**src/rtl/pipe_ctrl_pkg.sv**
```systemverilog
// Shared definitions for the pipeline hazard controller: stage indices, FSM
// state encoding, the NOP instruction word and the load-use hazard test.
package pipe_ctrl_pkg;

    localparam int ST_FETCH  = 0;
    localparam int ST_DECODE = 1;
    localparam int ST_ALU    = 2;
    localparam int ST_MEM    = 3;

    typedef enum logic [1:0] {
        RUN      = 2'd0,
        LU_STALL = 2'd1,
        IC_WAIT  = 2'd2,
        DC_WAIT  = 2'd3
    } ctrl_state_e;

    localparam logic [31:0] NOP_INSTR = 32'h0000_0000;

    // Address compares are done by the caller so this stays width-agnostic.
    function automatic logic load_use_hazard(
        input logic id_valid,
        input logic use_a,
        input logic use_b,
        input logic match_a,
        input logic match_b,
        input logic ex_load,
        input logic ex_wb,
        input logic rd_nonzero
    );
        return id_valid & ex_load & ex_wb & rd_nonzero &
               ((use_a & match_a) | (use_b & match_b));
    endfunction

endpackage

```
**src/rtl/pipe_hazard_ctrl.sv**
```systemverilog
// Stall/flush arbiter for NUM_STAGES pipeline registers: load-use interlock,
// branch wrong-path flush, I/D-cache blocking and a saturating stall counter.
module pipe_hazard_ctrl
    import pipe_ctrl_pkg::*;
#(
    parameter int NUM_STAGES   = 5,
    parameter int REG_W        = 5,
    parameter int LOAD_LATENCY = 1,
    parameter int BRANCH_SLOTS = 2,
    parameter int CNT_W        = 32,
    parameter int INSTR_W      = 32
) (
    input  logic                  clk,
    input  logic                  reset,
    input  logic                  id_valid,
    input  logic [REG_W-1:0]      id_rs_a,
    input  logic [REG_W-1:0]      id_rs_b,
    input  logic                  id_use_a,
    input  logic                  id_use_b,
    input  logic [REG_W-1:0]      ex_rd,
    input  logic                  ex_mem_r_en,
    input  logic                  ex_wb_en,
    input  logic                  ex_branch_taken,
    input  logic                  block_pipe_instr_cache,
    input  logic                  block_pipe_data_cache,
    output logic [NUM_STAGES-1:0] stage_en,
    output logic [NUM_STAGES-1:0] stage_flush,
    output logic [INSTR_W-1:0]    inject_nop,
    output logic                  injecting_nop,
    output logic [1:0]            state,
    output logic [CNT_W-1:0]      stall_cycles
);

    localparam logic [NUM_STAGES-1:0] EN_ALL  = {NUM_STAGES{1'b1}};
    localparam logic [NUM_STAGES-1:0] EN_LU   = EN_ALL << 2;
    localparam logic [NUM_STAGES-1:0] EN_IC   = EN_ALL << 1;
    localparam logic [NUM_STAGES-1:0] FL_LU   = NUM_STAGES'(1) << ST_ALU;
    localparam logic [NUM_STAGES-1:0] FL_IC   = NUM_STAGES'(1) << ST_DECODE;
    localparam logic [NUM_STAGES-1:0] FL_BR   = ~(EN_ALL << BRANCH_SLOTS);
    localparam logic [2:0]            LU_INIT = 3'(LOAD_LATENCY - 1);
    localparam bit                    LU_MULTI = (LOAD_LATENCY > 1);
    localparam logic [CNT_W-1:0]      CNT_MAX = {CNT_W{1'b1}};

    ctrl_state_e state_q, state_d;
    ctrl_state_e ret_q, ret_d;
    ctrl_state_e eff_state;
    logic [2:0]  cnt_q, cnt_d;
    logic [CNT_W-1:0] stall_q;
    logic        hazard;
    logic        any_stall;

    assign hazard = load_use_hazard(id_valid, id_use_a, id_use_b,
                                    id_rs_a == ex_rd, id_rs_b == ex_rd,
                                    ex_mem_r_en, ex_wb_en, ex_rd != '0);

    // After a D-cache block releases, resume whatever the block interrupted.
    assign eff_state = (state_q == DC_WAIT) ? ret_q : state_q;

    always_comb begin
        stage_en      = EN_ALL;
        stage_flush   = '0;
        injecting_nop = 1'b0;
        state_d       = state_q;
        cnt_d         = cnt_q;
        ret_d         = ret_q;

        if (block_pipe_data_cache) begin
            stage_en = '0;
            state_d  = DC_WAIT;
            if (state_q != DC_WAIT) begin
                ret_d = (state_q == LU_STALL) ? LU_STALL : RUN;
            end
        end else if (eff_state == LU_STALL) begin
            stage_en      = EN_LU;
            stage_flush   = FL_LU;
            injecting_nop = 1'b1;
            cnt_d         = cnt_q - 3'd1;
            state_d       = (cnt_q == 3'd1) ? RUN : LU_STALL;
        end else if (ex_branch_taken) begin
            stage_en           = EN_ALL;
            stage_en[ST_FETCH] = ~block_pipe_instr_cache;
            stage_flush        = FL_BR;
            state_d            = eff_state;
        end else if (hazard) begin
            stage_en      = EN_LU;
            stage_flush   = FL_LU;
            injecting_nop = 1'b1;
            if (LU_MULTI) begin
                state_d = LU_STALL;
                cnt_d   = LU_INIT;
            end else begin
                state_d = RUN;
            end
        end else if (block_pipe_instr_cache) begin
            stage_en      = EN_IC;
            stage_flush   = FL_IC;
            injecting_nop = 1'b1;
            state_d       = IC_WAIT;
        end else begin
            state_d = RUN;
        end

        if (reset) begin
            stage_en      = EN_ALL;
            stage_flush   = '0;
            injecting_nop = 1'b0;
        end
    end

    assign any_stall = ~&stage_en;

    always_ff @(posedge clk) begin
        if (reset) begin
            state_q <= RUN;
            ret_q   <= RUN;
            cnt_q   <= 3'd0;
            stall_q <= '0;
        end else begin
            state_q <= state_d;
            ret_q   <= ret_d;
            cnt_q   <= cnt_d;
            if (any_stall && (stall_q != CNT_MAX)) begin
                stall_q <= stall_q + CNT_W'(1);
            end
        end
    end

    assign inject_nop   = INSTR_W'(NOP_INSTR);
    assign state        = state_q;
    assign stall_cycles = stall_q;

endmodule
```
**config.mk**
```make
export PLATFORM = asap7
export DESIGN_NAME = pipe_hazard_ctrl
export DESIGN_NICKNAME = d
export VERILOG_FILES = /design/src/rtl/pipe_ctrl_pkg.sv /design/src/rtl/pipe_hazard_ctrl.sv
export SDC_FILE = /design/constraint.sdc
export NUM_CORES = 1
export LEC_CHECK = 0
export BUFFER_PORTS_ARGS = -buffer_cell BUFx2_ASAP7_75t_R
export CORE_MARGIN = 1
export CORE_UTILIZATION = 45
export CORNER = TC
export DETAILED_ROUTE_END_ITERATION = 8
export GPL_TIMING_DRIVEN = 0
export PLACE_DENSITY = 0.74
export SYNTH_ARGS = -nofsm -noshare
export SYNTH_HDL_FRONTEND = slang
export SYNTH_SLANG_ARGS = --single-unit
```
**constraint.sdc**
```tcl
# times in ps, capacitances in fF
create_clock -name clk -period 620 [get_ports clk]
set_input_delay 124 -clock clk [delete_from_list [all_inputs] [get_ports clk]]
set_output_delay 124 -clock clk [all_outputs]
set_load 5 [all_outputs]
```
==> impl_metrics.json <==
{
  "wl_m3_um": 400,
  "fin_cells": 501,
  "cts_resized": 0,
  "drcViolationCount": 0,
  "top_level_ports": 102,
  "synthAdderAreaFrac_pct": 0,
  "synthCells": 330,
  "post-route-period-util_pct": 83.4,
  "drt_iter0_drc": 61,
  "port_buffers": 65,
  "power.density_nw_per_um2": 3160,
  "path_class": "in -> out",
  "drt-wirelength-per-cell_um": 1.69,
  "fin_hold_ws_ps": 57.5,
  "status": "finished, final reports clean",
  "cts_inserted_buffers": 5,
  "clockBufferDepth": 2,
  "path_clk_slew_ps": 37,
  "synth_most_common_cell": "BUFx2",
  "ys_warn_count": 1,
  "arrival_ps": 393,
  "synthTopCellsByArea": "DFFHQNx1 29%, BUFx2 9.2%, INVx1 5.4%",
  "die_y_um": 11.2,
  "final.setup.worst_slack_ps": 103,
  "placedCellCount": 494,
  "tightest_slew_ps": 65.8,
  "clock_latency_ps": 55,
  "cts.sinks": 38,
  "drt-total-wl_um": 846,
  "dieArea_sq_um": 125,
  "cts_root_buffer": "BUFx2",
  "yosys.area_share.simple_pct": 26.2,
  "nets": 460,
  "htreeDepth": 2,
  "finalSetupViolCount": 0,
  "min_period_ps": 517,
  "drive_above_1_share_pct": 42.5,
  "detail-route-antenna-nets": 0,
  "preCtsSetupSlack_ps": 101,
  "final_hold_viol_count": 0,
  "syn_to_final_growth_pct": 22.8,
  "overflow": 0,
  "synth_commonest_cells": "48 x BUFx2, 47 x INVx1, 38 x DFFHQNx1",
  "ys_async_sr_fraction_pct": 0,
  "timing.rr.start": "stall_cycles[2]",
  "start_kind": "input pin",
  "vias": 3102,
  "final.setup.tns_ps": 0,
  "ys_types": 31,
  "die_w_um": 11.2,
  "vdd.ir_drop.worst_uv": 912,
  "grt_usage_pct": 8.25,
  "coreArea_sq_um": 81.3,
  "drv_slew": 0,
  "worstSetupEndpointType": "output port",
  "slew_headroom_pct": 79.4,
  "p_leak_nw": 43.4,
  "m2_length_um": 299,
  "finClkSkew_ps": 5.77,
  "syn_area_sq_um": 38.0,
  "vias_per_cell": 6.19,
  "ys_ff_latch": 38,
  "yosysSeqAreaShare_pct": 29.2,
  "crit_fanout": 10,
  "dp_hpwl_um": 671,
  "post_cts.repair.setup_buffers": 0,
  "diodes": 0,
  "first_pass_iters": 3,
  "ff2ff_setup_slack_ps": 251,
  "synth_comb_area_leader": "simple AND/OR/NAND/NOR gates",
  "synth_top_area_share_pct": 29.2,
  "worst_ep_required_time_ps": 496,
  "syn_avg_cell_area_sq_um": 0.115,
  "ys.flop_type": "DFFHQNx1",
  "num_rows": 33,
  "rr_endpoint": "stall_cycles[9]",
  "cap_violations": 0,
  "hold_depth": 1,
  "hold_class": "reg -> reg",
  "grt_pass1_wl_um": 1350,
  "cts_tree": "done",
  "hold_start": "stall_cycles[0]",
  "cts_hold_buf": 0,
  "synth_top_cell_by_area": "DFFHQNx1",
  "grt_pass1_vias": 3030,
  "fmax_ghz": 1.93,
  "holdPathEnd": "stall_cycles[0]",
  "wl_m4_um": 111,
  "rsz0062_at_grt": "no",
  "synth_compound_area_share_pct": 25.6,
  "grt_start_max_net_pins": 12,
  "reg2reg_depth": 7,
  "start_util_pct": 46.7,
  "gp_congestion": 0.547,
  "synthXorXnorAreaFrac_pct": 3.38
}
## how the worst max path moves through the flow
stage | from | endpoint | slack, ps | cells after the start
after global routing | ex_rd[4] | stage_en[0] | 94 | 9
after CTS | ex_rd[4] | stage_en[0] | 101 | 9
after global placement | ex_rd[4] | stage_en[0] | 102 | 9
after detailed placement | ex_rd[4] | stage_en[0] | 101 | 9
final | ex_rd[4] | stage_en[0] | 103 | 9
after floorplan | ex_rd[4] | stage_en[0] | 148 | 7
## through the flow
stage / instance area [sq um] / utilization, % / power [W]
6_report: 46.6 / 57.3 / 0.000147
5_1_grt: 46.6 / 57.3 / 0.000151
4_1_cts: 46.6 / 57.3 / 0.000147
3_5_place_dp: 46.1 / 56.6 / 0.000114
3_3_place_gp: 46.1 / 56.6 / 0.000114
2_1_floorplan: 39.4 / - / 0.000107
## where the power goes
group / switching [W] / internal [W] / leakage (nW)
Clock: 0.0000247 / 0.0000118 / 0.554
Combinational: 0.0000225 / 0.0000138 / 34.5
Sequential: 0.00000116 / 0.0000733 / 8.35
Total: 0.0000484 / 0.0000989 / 43.4
## routing by layer
metal	up-vias	share of wire [%]	GRT usage [%]
M7	-	0	0
M6	0	0	0
M5	0	4.0	2.33
M4	54	13	4.64
M3	223	47	16.6
M2	1561	35	16.7
M1	1264	-	-
## sequential cells by signal (all words and copies together), names as in the netlist
name / flops
stall_cycles: 32
state: 2
ret_q: 1
cnt_q: 3
## cell families after synthesis
logic type,count (synthesis)
AOI/OAI and AO/OA,79
and+or+nand+nor,106
buffers and inverters,98
xor gates and xnor gates,8
other,1
DFF,38
## layout make-up
class                      count  area, sq um
multi-input combinational    193         21.0
clock buffer                   6        0.481
fill                         501         34.7
tie                           34         1.49
sequential                    38         11.1
timing repair buffer          65         4.74
buffer                        51         3.82
clock inverter                 1       0.0729
inverter                      47         2.06
tap                           66         1.92
## worst max-delay path: stages
cell	delay [ps]
BUFx2	20
OR5x1	47
AND5x1	32
OA31x2	25
OA31x2	30
BUFx3	27
BUFx2	41
INVx1	15
BUFx2	29
## layout by cell type, fill, tap and decap left out, drive strengths merged
cell type  count
BUF          122
INV           48
DFFHQN        38
TIELO         34
AND3          23
AO21          21
NAND2         18
NOR2          18
OA211         17
OR3           14
OA21          14
AOI21          9
XNOR2          8
OR2            8
AND4           7
AOI211         5
AO31           5
OR4            5
AND2           4
AND5           4
OR5            3
OA31           3
AOI22          2
OA222          1
OAI21          1
AO221          1
NOR3           1
NAND3          1
No activity file was read; power rests on OpenSTA's default activity.
